--- src/rtl/pipeline_hazard_unit_if.sv ---
// Control bundle between the LEGv8 five-stage pipeline and pipeline_hazard_unit:
// ID-stage operand info and branch/halt requests in, hold/flush/forward controls out.
interface pipeline_hazard_unit_if #(
    parameter int REG_ADDR_WIDTH = 5,
    parameter int COUNTER_WIDTH  = 32
);
    logic                      id_valid;
    logic [REG_ADDR_WIDTH-1:0] id_rs1;
    logic [REG_ADDR_WIDTH-1:0] id_rs2;
    logic                      id_rs1_used;
    logic                      id_rs2_used;
    logic [REG_ADDR_WIDTH-1:0] id_rd;
    logic                      id_reg_write;
    logic                      id_mem_read;
    logic                      mem_branch_taken;
    logic                      halt_req;

    logic                      pc_hold;
    logic                      if_id_hold;
    logic                      id_ex_bubble;
    logic                      flush_if_id;
    logic                      flush_id_ex;
    logic                      flush_ex_mem;
    logic [1:0]                fwd_a_sel;
    logic [1:0]                fwd_b_sel;
    logic                      drained;
    logic [COUNTER_WIDTH-1:0]  stall_count;
    logic [COUNTER_WIDTH-1:0]  flush_count;

    modport master (
        output id_valid, id_rs1, id_rs2, id_rs1_used, id_rs2_used, id_rd,
               id_reg_write, id_mem_read, mem_branch_taken, halt_req,
        input  pc_hold, if_id_hold, id_ex_bubble, flush_if_id, flush_id_ex,
               flush_ex_mem, fwd_a_sel, fwd_b_sel, drained, stall_count, flush_count
    );

    modport slave (
        input  id_valid, id_rs1, id_rs2, id_rs1_used, id_rs2_used, id_rd,
               id_reg_write, id_mem_read, mem_branch_taken, halt_req,
        output pc_hold, if_id_hold, id_ex_bubble, flush_if_id, flush_id_ex,
               flush_ex_mem, fwd_a_sel, fwd_b_sel, drained, stall_count, flush_count
    );
endinterface

--- src/rtl/pipeline_hazard_unit.sv ---
// Hazard/forwarding controller for the LEGv8 five-stage pipeline: shadow scoreboard,
// load-use stall, branch flush and drain/halt. HAZARD_PERF_COUNTERS_EN enables the counters.
module pipeline_hazard_unit #(
    parameter int REG_ADDR_WIDTH = 5,
    parameter int ZERO_REG       = 31,
    parameter int COUNTER_WIDTH  = 32
) (
    input logic                   clock,
    input logic                   reset,
    pipeline_hazard_unit_if.slave hz
);
    localparam logic [REG_ADDR_WIDTH-1:0] ZREG = REG_ADDR_WIDTH'(ZERO_REG);

    typedef enum logic [1:0] {RUN, STALL, DRAIN, HALTED} state_t;
    state_t state, state_nxt;

    logic                      vld_p0, wr_p0, ld_p0, rs1_used_p0, rs2_used_p0;
    logic [REG_ADDR_WIDTH-1:0] rd_p0, rs1_p0, rs2_p0;
    logic                      vld_p1, wr_p1, ld_p1;
    logic [REG_ADDR_WIDTH-1:0] rd_p1;
    logic                      vld_p2, wr_p2;
    logic [REG_ADDR_WIDTH-1:0] rd_p2;

    logic branch, load_use, id_enter, empty_nxt;
    logic vld_p0_nxt, vld_p1_nxt, vld_p2_nxt;
    logic pc_hold, if_id_hold, id_ex_bubble, flush_if_id, flush_id_ex, flush_ex_mem, drained;

    function automatic logic writes(input logic vld, input logic wr,
                                    input logic [REG_ADDR_WIDTH-1:0] rd,
                                    input logic [REG_ADDR_WIDTH-1:0] r);
        return vld & wr & (rd == r) & (r != ZREG);
    endfunction

    function automatic logic [1:0] fwd_sel(input logic used, input logic [REG_ADDR_WIDTH-1:0] rs,
                                           input logic mem_hit, input logic wb_hit);
        if (!used)        return 2'b00;
        else if (mem_hit) return 2'b01;
        else if (wb_hit)  return 2'b10;
        else              return 2'b00;
    endfunction

    // A load sitting in MEM has no data yet, so it never forwards from EX/MEM.
    assign hz.fwd_a_sel = vld_p0 ? fwd_sel(rs1_used_p0, rs1_p0,
                                           writes(vld_p1, wr_p1, rd_p1, rs1_p0) & ~ld_p1,
                                           writes(vld_p2, wr_p2, rd_p2, rs1_p0)) : 2'b00;
    assign hz.fwd_b_sel = vld_p0 ? fwd_sel(rs2_used_p0, rs2_p0,
                                           writes(vld_p1, wr_p1, rd_p1, rs2_p0) & ~ld_p1,
                                           writes(vld_p2, wr_p2, rd_p2, rs2_p0)) : 2'b00;

    assign load_use = hz.id_valid & ld_p0 &
                      ((hz.id_rs1_used & writes(vld_p0, wr_p0, rd_p0, hz.id_rs1)) |
                       (hz.id_rs2_used & writes(vld_p0, wr_p0, rd_p0, hz.id_rs2)));

    assign branch    = hz.mem_branch_taken & (state != HALTED);
    assign id_enter  = hz.id_valid & ((state == RUN) | (state == STALL)) & ~branch;
    // Looking at next-cycle occupancy lets an empty pipeline halt in a single cycle.
    assign empty_nxt = ~(id_enter | (vld_p0 & ~branch) | vld_p1);

    assign vld_p0_nxt = id_enter & ~id_ex_bubble;
    assign vld_p1_nxt = vld_p0 & ~branch;
    assign vld_p2_nxt = vld_p1;

    always_comb begin
        state_nxt    = state;
        pc_hold      = 1'b0;
        if_id_hold   = 1'b0;
        id_ex_bubble = 1'b0;
        flush_if_id  = 1'b0;
        flush_id_ex  = 1'b0;
        flush_ex_mem = 1'b0;
        drained      = 1'b0;
        case (state)
            RUN: begin
                if (!branch && load_use) begin
                    pc_hold      = 1'b1;
                    if_id_hold   = 1'b1;
                    id_ex_bubble = 1'b1;
                    state_nxt    = STALL;
                end else if (hz.halt_req) begin
                    state_nxt = empty_nxt ? HALTED : DRAIN;
                end
            end
            STALL: begin
                if (!branch && hz.halt_req) state_nxt = empty_nxt ? HALTED : DRAIN;
                else                        state_nxt = RUN;
            end
            DRAIN: begin
                pc_hold     = 1'b1;
                flush_if_id = 1'b1;
                if (empty_nxt) state_nxt = HALTED;
            end
            HALTED: begin
                pc_hold    = 1'b1;
                if_id_hold = 1'b1;
                drained    = 1'b1;
                if (!hz.halt_req) state_nxt = RUN;
            end
            default: state_nxt = RUN;
        endcase
        if (branch) begin
            flush_if_id  = 1'b1;
            flush_id_ex  = 1'b1;
            flush_ex_mem = 1'b1;
        end
    end

    always_ff @(posedge clock) begin
        if (reset) begin
            state  <= RUN;
            vld_p0 <= 1'b0;
            vld_p1 <= 1'b0;
            vld_p2 <= 1'b0;
        end else begin
            state  <= state_nxt;
            vld_p0 <= vld_p0_nxt;
            vld_p1 <= vld_p1_nxt;
            vld_p2 <= vld_p2_nxt;
        end
    end

    // ID -> EX (p0) -> MEM (p1) -> WB (p2); payload is qualified by vld_pN only.
    always_ff @(posedge clock) begin
        rd_p0       <= hz.id_rd;
        rs1_p0      <= hz.id_rs1;
        rs2_p0      <= hz.id_rs2;
        rs1_used_p0 <= hz.id_rs1_used;
        rs2_used_p0 <= hz.id_rs2_used;
        wr_p0       <= hz.id_reg_write;
        ld_p0       <= hz.id_mem_read;
        rd_p1       <= rd_p0;
        wr_p1       <= wr_p0;
        ld_p1       <= ld_p0;
        rd_p2       <= rd_p1;
        wr_p2       <= wr_p1;
    end

    assign hz.pc_hold      = pc_hold;
    assign hz.if_id_hold   = if_id_hold;
    assign hz.id_ex_bubble = id_ex_bubble;
    assign hz.flush_if_id  = flush_if_id;
    assign hz.flush_id_ex  = flush_id_ex;
    assign hz.flush_ex_mem = flush_ex_mem;
    assign hz.drained      = drained;

`ifdef HAZARD_PERF_COUNTERS_EN
    logic [COUNTER_WIDTH-1:0] stall_cnt, flush_cnt;

    function automatic logic [COUNTER_WIDTH-1:0] sat_inc(input logic [COUNTER_WIDTH-1:0] v);
        return (&v) ? v : v + COUNTER_WIDTH'(1);
    endfunction

    always_ff @(posedge clock) begin
        if (reset) begin
            stall_cnt <= '0;
            flush_cnt <= '0;
        end else begin
            if (id_ex_bubble) stall_cnt <= sat_inc(stall_cnt);
            if (flush_ex_mem) flush_cnt <= sat_inc(flush_cnt);
        end
    end

    assign hz.stall_count = stall_cnt;
    assign hz.flush_count = flush_cnt;
`else
    assign hz.stall_count = '0;
    assign hz.flush_count = '0;
`endif
endmodule

--- src/flat_wrapper.sv ---
// flat-port wrapper written by rule: the top's interface ports become plain ports
module pipeline_hazard_unit_flat 
#(
    parameter int REG_ADDR_WIDTH = 5,
    parameter int ZERO_REG       = 31,
    parameter int COUNTER_WIDTH  = 32
)
  (clock, reset, hz_id_valid, hz_id_rs1, hz_id_rs2, hz_id_rs1_used, hz_id_rs2_used, hz_id_rd, hz_id_reg_write, hz_id_mem_read, hz_mem_branch_taken, hz_halt_req, hz_pc_hold, hz_if_id_hold, hz_id_ex_bubble, hz_flush_if_id, hz_flush_id_ex, hz_flush_ex_mem, hz_fwd_a_sel, hz_fwd_b_sel, hz_drained, hz_stall_count, hz_flush_count);
  pipeline_hazard_unit_if #(.REG_ADDR_WIDTH(REG_ADDR_WIDTH), .COUNTER_WIDTH(COUNTER_WIDTH)) hz_i ();
  input logic clock;
  input logic reset;
  input wire logic [$bits(hz_i.id_valid)-1:0] hz_id_valid;
  input wire logic [$bits(hz_i.id_rs1)-1:0] hz_id_rs1;
  input wire logic [$bits(hz_i.id_rs2)-1:0] hz_id_rs2;
  input wire logic [$bits(hz_i.id_rs1_used)-1:0] hz_id_rs1_used;
  input wire logic [$bits(hz_i.id_rs2_used)-1:0] hz_id_rs2_used;
  input wire logic [$bits(hz_i.id_rd)-1:0] hz_id_rd;
  input wire logic [$bits(hz_i.id_reg_write)-1:0] hz_id_reg_write;
  input wire logic [$bits(hz_i.id_mem_read)-1:0] hz_id_mem_read;
  input wire logic [$bits(hz_i.mem_branch_taken)-1:0] hz_mem_branch_taken;
  input wire logic [$bits(hz_i.halt_req)-1:0] hz_halt_req;
  output wire logic [$bits(hz_i.pc_hold)-1:0] hz_pc_hold;
  output wire logic [$bits(hz_i.if_id_hold)-1:0] hz_if_id_hold;
  output wire logic [$bits(hz_i.id_ex_bubble)-1:0] hz_id_ex_bubble;
  output wire logic [$bits(hz_i.flush_if_id)-1:0] hz_flush_if_id;
  output wire logic [$bits(hz_i.flush_id_ex)-1:0] hz_flush_id_ex;
  output wire logic [$bits(hz_i.flush_ex_mem)-1:0] hz_flush_ex_mem;
  output wire logic [$bits(hz_i.fwd_a_sel)-1:0] hz_fwd_a_sel;
  output wire logic [$bits(hz_i.fwd_b_sel)-1:0] hz_fwd_b_sel;
  output wire logic [$bits(hz_i.drained)-1:0] hz_drained;
  output wire logic [$bits(hz_i.stall_count)-1:0] hz_stall_count;
  output wire logic [$bits(hz_i.flush_count)-1:0] hz_flush_count;
  assign hz_i.id_valid = hz_id_valid;
  assign hz_i.id_rs1 = hz_id_rs1;
  assign hz_i.id_rs2 = hz_id_rs2;
  assign hz_i.id_rs1_used = hz_id_rs1_used;
  assign hz_i.id_rs2_used = hz_id_rs2_used;
  assign hz_i.id_rd = hz_id_rd;
  assign hz_i.id_reg_write = hz_id_reg_write;
  assign hz_i.id_mem_read = hz_id_mem_read;
  assign hz_i.mem_branch_taken = hz_mem_branch_taken;
  assign hz_i.halt_req = hz_halt_req;
  assign hz_pc_hold = hz_i.pc_hold;
  assign hz_if_id_hold = hz_i.if_id_hold;
  assign hz_id_ex_bubble = hz_i.id_ex_bubble;
  assign hz_flush_if_id = hz_i.flush_if_id;
  assign hz_flush_id_ex = hz_i.flush_id_ex;
  assign hz_flush_ex_mem = hz_i.flush_ex_mem;
  assign hz_fwd_a_sel = hz_i.fwd_a_sel;
  assign hz_fwd_b_sel = hz_i.fwd_b_sel;
  assign hz_drained = hz_i.drained;
  assign hz_stall_count = hz_i.stall_count;
  assign hz_flush_count = hz_i.flush_count;
  pipeline_hazard_unit #(.REG_ADDR_WIDTH(REG_ADDR_WIDTH), .ZERO_REG(ZERO_REG), .COUNTER_WIDTH(COUNTER_WIDTH)) u_core (.clock(clock), .reset(reset), .hz(hz_i));
endmodule
--- config.mk ---
export PLATFORM = ihp-sg13g2
export DESIGN_NAME = pipeline_hazard_unit_flat
export DESIGN_NICKNAME = d
export VERILOG_FILES = /design/src/rtl/pipeline_hazard_unit_if.sv /design/src/rtl/pipeline_hazard_unit.sv /design/src/flat_wrapper.sv
export SDC_FILE = /design/constraint.sdc
export NUM_CORES = 1
export LEC_CHECK = 0
export BUFFER_PORTS_ARGS = -buffer_cell sg13g2_buf_4
export CORE_ASPECT_RATIO = 1.1
export CORE_MARGIN = 20
export CORE_UTILIZATION = 40
export DETAILED_ROUTE_END_ITERATION = 10
export GPL_TIMING_DRIVEN = 1
export PLACE_DENSITY = 0.7
export SETUP_SLACK_MARGIN = 0.15
export SYNTH_ARGS = -nofsm -noshare
export SYNTH_HDL_FRONTEND = slang
export SYNTH_SLANG_ARGS = --single-unit
--- constraint.sdc ---
create_clock -name clock -period 1.71 [get_ports clock]
set_clock_uncertainty 0.1 [all_clocks]
set_input_delay 0.342 -clock clock [delete_from_list [all_inputs] [get_ports clock]]
set_output_delay 0.342 -clock clock [all_outputs]
set_load 0.02 [all_outputs]
==> results.yml, run 1 <==
global_route:
  gr-total-overflow: 0
  grt_util_all_layers: 0.0517
  grtUsagemetal4: 0
  use_metal3: 0.0720
  first_global_vias: 1383
  antenna_found_initial: 0
  grtUsagemetal2: 0.142
  grt_pass1_wl_um: 9680
  grt_start_max_net_pins: 9
  grt.busiest_layer: "Metal2"
detailed_routing:
  ant_nets: 0
  num_vias: 1286
  drc: 0
  avgRoutedWirePerCell_um: 22.3
  dr.pass1.iters: 4
  totalWireLength_um: 6650
  viasPerCell: 4.30
  drt_iter0_drc: 44
critical_path:
  arrival_ns: 1.13
  cp-start-kind: "flop"
  r2r-end: "u_core.state[0]"
  worst-path-max-fanout: 4
  r2r-start: "u_core.rd_p0[1]"
  path_class: "flop to output port"
  worst-r2r-setup-slack_ns: 0.42
  r2r_cells: 6
  timing.critical_path.from: "u_core.rd_p0[4]"
  worst_setup_path_end_kind: "output port"
  required_ns: 1.27
clock_network:
  clk_pin_slew_worst_paths_ns: 0.04
  htreeDepth: 3
  clock_sinks: 37
  cts_buffers: 9
  root_buffer: "buf_4"
  cts_tree: "built"
  clk-insertion-delay-late_ns: 0.22
  cts.path.max_buffers: 2
placed_design:
  io_buffers: 34
  gp_congestion: 0.513
  dp_hpwl_um: 5650
final_layout:
  layout.nets: 322
  final_common_cell: "tielo"
  final_layout_size_suffix_gt1_frac: 0.214
  mostFrequentLayoutCells: "tielo (64), buf_4 (42), tiehi (37), dfrbpq_1 (30), xor2_1 (16)"
  area_delta_synth_final_pct: 29.6
  num_antenna_cells: 0
timing:
  fmax_mhz: 637
  worst_slew_pin_slew_ns: 0.201
  drv_fanout: 0
  setup_tns_ns: 0
  slew_violations: 0
  fin_hold_ws_ns: 0.101
  relSlewSlack: 0.920
  hold_viol: 0
  post-route-period-util: 0.917
  period_needed_ns: 1.57
  setup_viol: 0
  grt_setup_unrepaired: "true"
die:
  num_rows: 25
  dieArea_um2: 17700
  fp.dieH_um: 138
  pin_count: 99
  die_w_um: 129
  start_util: 0.415
  core_area_um2: 8350
  tap_cells: 0
run:
  maxCapViolCount: 0
synth:
  ys_types: 28
  synth_area_leaders: "dfrbpq_1 (52%), buf_1 (14%), xor2_1 (6.7%)"
  netlist_instances: 209
  ys.warnings.count: 1
  synth_ff_type: "dfrbpq_1"
  syn_avg_cell_area_um2: 16.6
  yosysTopAreaCellShare: 0.523
  ys_seq_area_frac: 0.523
  yosysTopAreaCell: "dfrbpq_1"
  ys_ff_latch: 37
  syn_area_um2: 3460
min_path:
  hold_end: "u_core.rd_p0[0]"
  min_path_type: "primary input to flop"
  hold_start: "hz_id_rd[0]"
  hold_depth: 1
power_and_ir_drop:
  p_leak_uw: 0.261
  peakVddDrop_mv: 2.62
  powerDensity_nw_per_um2: 407
run_status:
  status: "finished, final reports clean"
==> cell type report <==
class                   instances  area (um^2)
fillers                       474         3860
multi-input cells              98         1170
flip-flops and latches         37         1830
tie cells                     101          733
clock inverters                 3         16.3
clock buffers                   9          131
repair buffers                 44          579
inverters                       7         39.9
==> flip-flops by register name, indices dropped and copies added, names as in the netlist, 2 cells and up <==
name / cells
u_core.rd_p0: 5
u_core.rd_p1: 5
u_core.state: 2
u_core.rs2_p0: 5
u_core.rd_p2: 5
u_core.rs1_p0: 5
==> report_power, final <==
| group | total [uW] | switching [uW] | internal [uW] |
|---|---|---|---|
| clock network | 388 | 191 | 198 |
| registers | 1220 | 27.8 | 1190 |
| logic | 218 | 135 | 82.4 |
| total | 1830 | 354 | 1470 |
==> repair_timing <==
item                       CTS  global route
pin swaps                   15             6
gates resized for setup     10             5
setup endpoints to repair    7             7
setup buffers                8             2
hold buffers                 0             0
==> worst max-delay path: stages (launching register included) <==
cell      delay, ns
dfrbpq_2       0.21
nand4_1        0.12
buf_2          0.11
a21oi_2        0.08
nor3_2         0.05
o21ai_1        0.09
buf_2          0.12
nand2_2        0.05
buf_4          0.08
==> metal layers <==
| layer | wire length, um | vias to the layer above |
|---|---|---|
| Metal5 | 0 | - |
| Metal4 | 36 | 0 |
| Metal1 | - | 739 |
| Metal3 | 2600 | 9 |
| Metal2 | 4020 | 538 |
==> per-stage QoR <==
stage | cell area, um^2 | setup WS, ns | utilization | power [uW] | std cells
after floorplan | 4180 | 0.362 | - | 1390 | 308
after global placement | 4200 | 0.133 | 0.504 | 1430 | 277
after detailed placement | 4200 | 0.107 | 0.504 | 1430 | 277
after CTS | 4450 | 0.119 | 0.533 | 1830 | 297
after global routing | 4490 | 0.00556 | 0.538 | 1900 | 299
final | 4490 | 0.141 | 0.538 | 1830 | 299
==> kinds of logic after synthesis <==
kind of cell,count (synthesis),synth area share
buffers and inverters,72,0.147
other,2,0.00419
AO/OA/AOI/OAI,10,0.0320
XOR/XNOR,28,0.117
multiplexers,1,0.00524
AND/OR/NAND/NOR,59,0.171
flip-flops,37,0.523
==> synthesized netlist by cell type (2+ instances only) <==
master    number
nor2_1        10
xnor2_1       12
buf_1         65
nand2_1        9
a21oi_1        3
nor4_1        10
o21ai_1        3
xor2_1        16
nand3_1        2
nor2b_1        2
nor4_2         2
inv_1          7
and4_1         3
nor3_1         5
or2_1          2
dfrbpq_1      37
nand4_1        6
and2_1         4
a21oi_2        2
==> worst max-delay path by stage <==
stage | endpoint | slack (ns) | cells after the start
3_5_place_dp | hz_if_id_hold | 0.11 | 7
3_3_place_gp | hz_if_id_hold | 0.13 | 7
2_1_floorplan | hz_if_id_hold | 0.36 | 5
4_1_cts | hz_if_id_hold | 0.12 | 8
5_1_grt | hz_if_id_hold | 0.006 | 8
6_report | hz_if_id_hold | 0.14 | 8
Power figures use the tool's default switching activity.
==> run 2: changes to the inputs <==
Settings changed: GPL_TIMING_DRIVEN 1 to 0, SETUP_SLACK_MARGIN 0.15 to not set.
==> run 2 against run 1 <==
  * Die area is the same
  * Register-to-register slack gained 0.03 ns
  * Routed wire length grew 3.2%
  * Critical path type unchanged
  * Sequential share of layout area shrank 3.6 points
  * Clock power is essentially flat
  * First-iteration DRC count grew 84%
  * Via count grew 12%
  * Count of clock-buffer cells in the layout is the same
  * Global-route usage grew 0.25 points
  * Final area grew 9.4%
==> results.yml, run 2 (synthesis results as in run 1) <==
run_status:
  status: "finished, final reports clean"
global_route:
  antenna_found_initial: 0
  grt_pass1_wl_um: 10100
  gr-total-overflow: 0
  first_global_vias: 1444
  grt_start_max_net_pins: 9
  grt_util_all_layers: 0.0542
timing:
  slew_violations: 0
  hold_viol: 0
  relSlewSlack: 0.920
  post-route-period-util: 0.956
  drv_fanout: 0
  grt_setup_unrepaired: "true"
  worst_slew_pin_slew_ns: 0.201
  setup_tns_ns: 0
  period_needed_ns: 1.64
  fmax_mhz: 612
  fin_hold_ws_ns: 0.104
  setup_viol: 0
final_layout:
  fillCellCount: 479
  fin_cells: 361
  final_common_cell: "buf_1"
  area_delta_synth_final_pct: 41.9
  mostFrequentLayoutCells: "buf_1 (70), tielo (64), buf_4 (44), tiehi (37), dfrbpq_1 (32)"
  postLayoutCoreUtil: 0.589
  num_antenna_cells: 0
  layout.nets: 384
  final_layout_size_suffix_gt1_frac: 0.158
run:
  maxCapViolCount: 0
detailed_routing:
  totalWireLength_um: 6870
  drt_iter0_drc: 81
  dr.pass1.iters: 4
  drc: 0
  ant_nets: 0
  viasPerCell: 3.99
  avgRoutedWirePerCell_um: 19.0
  num_vias: 1439
critical_path:
  path_class: "flop to output port"
  crit_path_top_delay_cell: "dfrbpq_2"
  critPathMaxStageDelay_ns: 0.21
  crit_chain: "nand4_1 -> buf_2 -> a21oi_2 -> nor3_2 -> o21ai_1 -> nand2_1 -> buf_4"
  arrival_ns: 1.19
  worst_setup_path_end_kind: "output port"
  crit_buf_inv: 2
  worst-path-max-fanout: 4
  cp-start-kind: "flop"
  crit_family: "compound AO/OA/AOI/OAI gates"
  required_ns: 1.27
power_and_ir_drop:
  finalPower_uw: 1860
  peakVddDrop_mv: 1.95
  p_leak_uw: 0.234
  powerDensity_nw_per_um2: 378
clock_network:
  clk-insertion-delay-late_ns: 0.22
  clk_pin_slew_worst_paths_ns: 0.04
  cts.path.max_buffers: 2
  htreeDepth: 3
  clock_sinks: 37
  cts_tree: "built"
  cts_buffers: 9
  root_buffer: "buf_4"
  cts_hold_buf: 0
min_path:
  min_path_type: "primary input to flop"
die:
  dieArea_um2: 17700
  num_rows: 25
  tap_cells: 0
  pin_count: 99
  core_area_um2: 8350
  die_w_um: 129
  start_util: 0.415
  fp.dieH_um: 138
placed_design:
  dp_cells: 342
  gp_congestion: 0.513
  dp_hpwl_um: 5970
  io_buffers: 34
run 2: cell types whose count changed in the layout (fill, tap and decap cells not counted), sizes merged:
cell	previous run	this run
buf	53	115
run 2: layout make-up:
cell class | count | area, um^2 | area share
tie | 101 | 733 | 0.149
sequential | 37 | 1820 | 0.371
timing repair buffer | 41 | 553 | 0.113
buffer | 65 | 472 | 0.0960
clock buffer | 9 | 131 | 0.0266
inverter | 7 | 38.1 | 0.00775
clock inverter | 3 | 16.3 | 0.00332
multi-input combinational | 98 | 1150 | 0.234
run 2: path summary, 6_finish.rpt:
check	cells past startpoint	endpoint	start	slack, ns
max	7	hz_if_id_hold	u_core.rd_p0[3]	0.07
min	1	u_core.rd_p0[0]	hz_id_rd[0]	0.10
max reg2reg	7	u_core.vld_p0	u_core.rd_p0[3]	0.45
min reg2reg	0	u_core.wr_p2	u_core.wr_p1	0.11
run 2: repair_timing:
item                                   in CTS  in global routing
gates resized for setup                     0                  7
endpoints found under the hold margin       0                  0
setup endpoints to repair                   2                  7
pin swaps                                   1                 10
setup buffers                               1                  6
run 2: layer usage:
layer / up-vias / GRT usage / routed length (um) / part of all wire
Metal4: 0 / 0 / 25 / 0.0036
Metal5: - / 0 / 0 / 0
Metal1: 863 / - / - / -
Metal3: 14 / 0.0726 / 2690 / 0.39
Metal2: 562 / 0.152 / 4160 / 0.61
run 2: per-stage QoR:
step	setup slack (ns)	cell area (um^2)
final	0.0748	4910
after global routing	-0.0632	4910
after CTS	0.0101	4830
after detailed placement	0.0971	4680
after global placement	0.0995	4680
after floorplan	0.362	4180
run 2: where the power goes:
part / internal [uW] / total [uW] / switching [uW]
logic: 104 / 247 / 143
registers: 1190 / 1220 / 27.3
clock network: 198 / 388 / 191
==> run 3: changes to the inputs <==
Settings changed: CORE_UTILIZATION 40 to 52, PLACE_DENSITY 0.7 to 0.87.
==> run 3 against run 2 <==
  * Setup slack worse by 0.016 ns
  * Sequential power barely moved
  * Hold slack improved by 0.0019 ns
  * Global-route usage rose by 0.90 points
  * Sequential cell count unchanged
  * First-iteration DRC count down 7.4%
  * Sequential share of layout area is 0.12 points higher
  * Die area down 16%
  * Critical path depth is the same
  * Routed wire length up 1.2%
  * Largest cell class unchanged
  * Final cell count decreased by 0.83%
  * Highest routed layer unchanged
  * Combinational power up 2%
==> results.yml, run 3 (synthesis results as in run 1) <==
clock_network:
  cts_tree: "built"
  root_buffer: "buf_4"
  clk-insertion-delay-late_ns: 0.22
  clk_pin_slew_worst_paths_ns: 0.04
  clock_sinks: 37
  htreeDepth: 3
  cts_buffers: 9
  cts.path.max_buffers: 2
critical_path:
  r2r_cells: 5
  worst-r2r-setup-slack_ns: 0.48
  required_ns: 1.27
  worst-path-max-fanout: 4
  timing.critical_path.from: "u_core.rd_p0[1]"
  r2r-start: "u_core.rd_p0[1]"
  r2r-end: "u_core.state[0]"
  arrival_ns: 1.21
  worst_setup_path_end_kind: "output port"
  cp-start-kind: "flop"
  path_class: "flop to output port"
timing:
  slew_violations: 0
  setup_viol: 0
  hold_viol: 0
  fmax_mhz: 606
  grt_setup_unrepaired: "false"
  drv_fanout: 0
  period_needed_ns: 1.65
  worst_slew_pin_slew_ns: 0.198
  post-route-period-util: 0.966
  relSlewSlack: 0.921
  setup_tns_ns: 0
final_layout:
  layout.nets: 381
  area_delta_synth_final_pct: 41.5
  fin_cells: 358
  final_common_cell: "buf_1"
  mostFrequentLayoutCells: "buf_1 (66), tielo (64), buf_4 (44), tiehi (37), dfrbpq_1 (31)"
  num_antenna_cells: 0
  fillCellCount: 270
  final_layout_size_suffix_gt1_frac: 0.168
detailed_routing:
  totalWireLength_um: 6950
  viasPerCell: 4.11
  drc: 0
  num_vias: 1473
  ant_nets: 0
  drt_iter0_drc: 75
  dr.pass1.iters: 4
  avgRoutedWirePerCell_um: 19.4
placed_design:
  gp_congestion: 0.560
  dp_hpwl_um: 5940
  dp_cells: 342
  io_buffers: 34
power_and_ir_drop:
  p_leak_uw: 0.105
  powerDensity_nw_per_um2: 379
  finalPower_uw: 1860
  peakVddDrop_mv: 3.19
die:
  dieArea_um2: 14800
  core_area_um2: 6130
  start_util: 0.565
  pin_count: 99
  fp.dieH_um: 126
  num_rows: 21
  tap_cells: 0
  die_w_um: 118
min_path:
  hold_depth: 1
  hold_start: "hz_id_rd[0]"
  min_path_type: "primary input to flop"
  hold_end: "u_core.rd_p0[0]"
global_route:
  gr-total-overflow: 0
  antenna_found_initial: 0
  grt_pass1_wl_um: 9730
  grt_util_all_layers: 0.0632
  first_global_vias: 1414
  grt_start_max_net_pins: 9
run:
  maxCapViolCount: 0
run_status:
  status: "finished, final reports clean"
run 3: cell count changes in the layout (fill, tap and decap cells not counted), sizes merged:
cell  delta
buf      -3
run 3: routing by layer:
metal | share of wire | wire length [um] | GRT usage | vias up
Metal1 | - | - | - | 863
Metal2 | 0.57 | 3970 | 0.174 | 579
Metal3 | 0.41 | 2870 | 0.0895 | 31
Metal4 | 0.016 | 114 | 0 | 0
Metal5 | 0 | 0 | 0 | -
run 3: power by group:
part           switching [uW]  internal, uW
sequential               26.9          1190
clock                     186           198
combinational             147           105
run 3: area by class of cell:
cell class	count	area, um^2	area share
Tie cell	101	733	0.150
Buffer	65	472	0.0962
Inverter	7	38.1	0.00777
Timing Repair Buffer	38	533	0.109
Clock inverter	3	16.3	0.00333
Sequential cell	37	1820	0.372
Multi-Input combinational cell	98	1160	0.236
Clock buffer	9	131	0.0266
run 3: how the worst max path moves through the flow:
stage               endpoint  slack [ns]
2_1_floorplan  hz_if_id_hold        0.36
3_3_place_gp      hz_pc_hold        0.11
3_5_place_dp      hz_pc_hold         0.1
4_1_cts        hz_if_id_hold       0.002
5_1_grt           hz_pc_hold       0.001
6_report          hz_pc_hold        0.06
run 3: per-stage QoR:
step | hold WS [ns] | instance area [um^2] | util | setup slack (ns)
after global placement | 0.0957 | 4680 | 0.762 | 0.110
after CTS | 0.0991 | 4820 | 0.786 | 0.00230
after detailed placement | 0.0984 | 4680 | 0.762 | 0.0991
after floorplan | 0.0932 | 4180 | - | 0.362
final | 0.106 | 4900 | 0.799 | 0.0587
after global routing | 0.0800 | 4900 | 0.799 | 0.00125
run 3: critical path, cell delays in order (launching register included):
cell and delay (ns):
dfrbpq_2 0.21, nand4_1 0.12, buf_2 0.11, a21oi_2 0.11
nor3_2 0.06, o21ai_1 0.19, nand2_1 0.10, buf_4 0.10
run 3: what timing repair did:
action | CTS | global route
endpoints found under the setup margin | 2 | 7
resized for setup | 0 | 9
pin swaps | 1 | 10
hold buffers | 0 | 0
setup buffers | 0 | 4
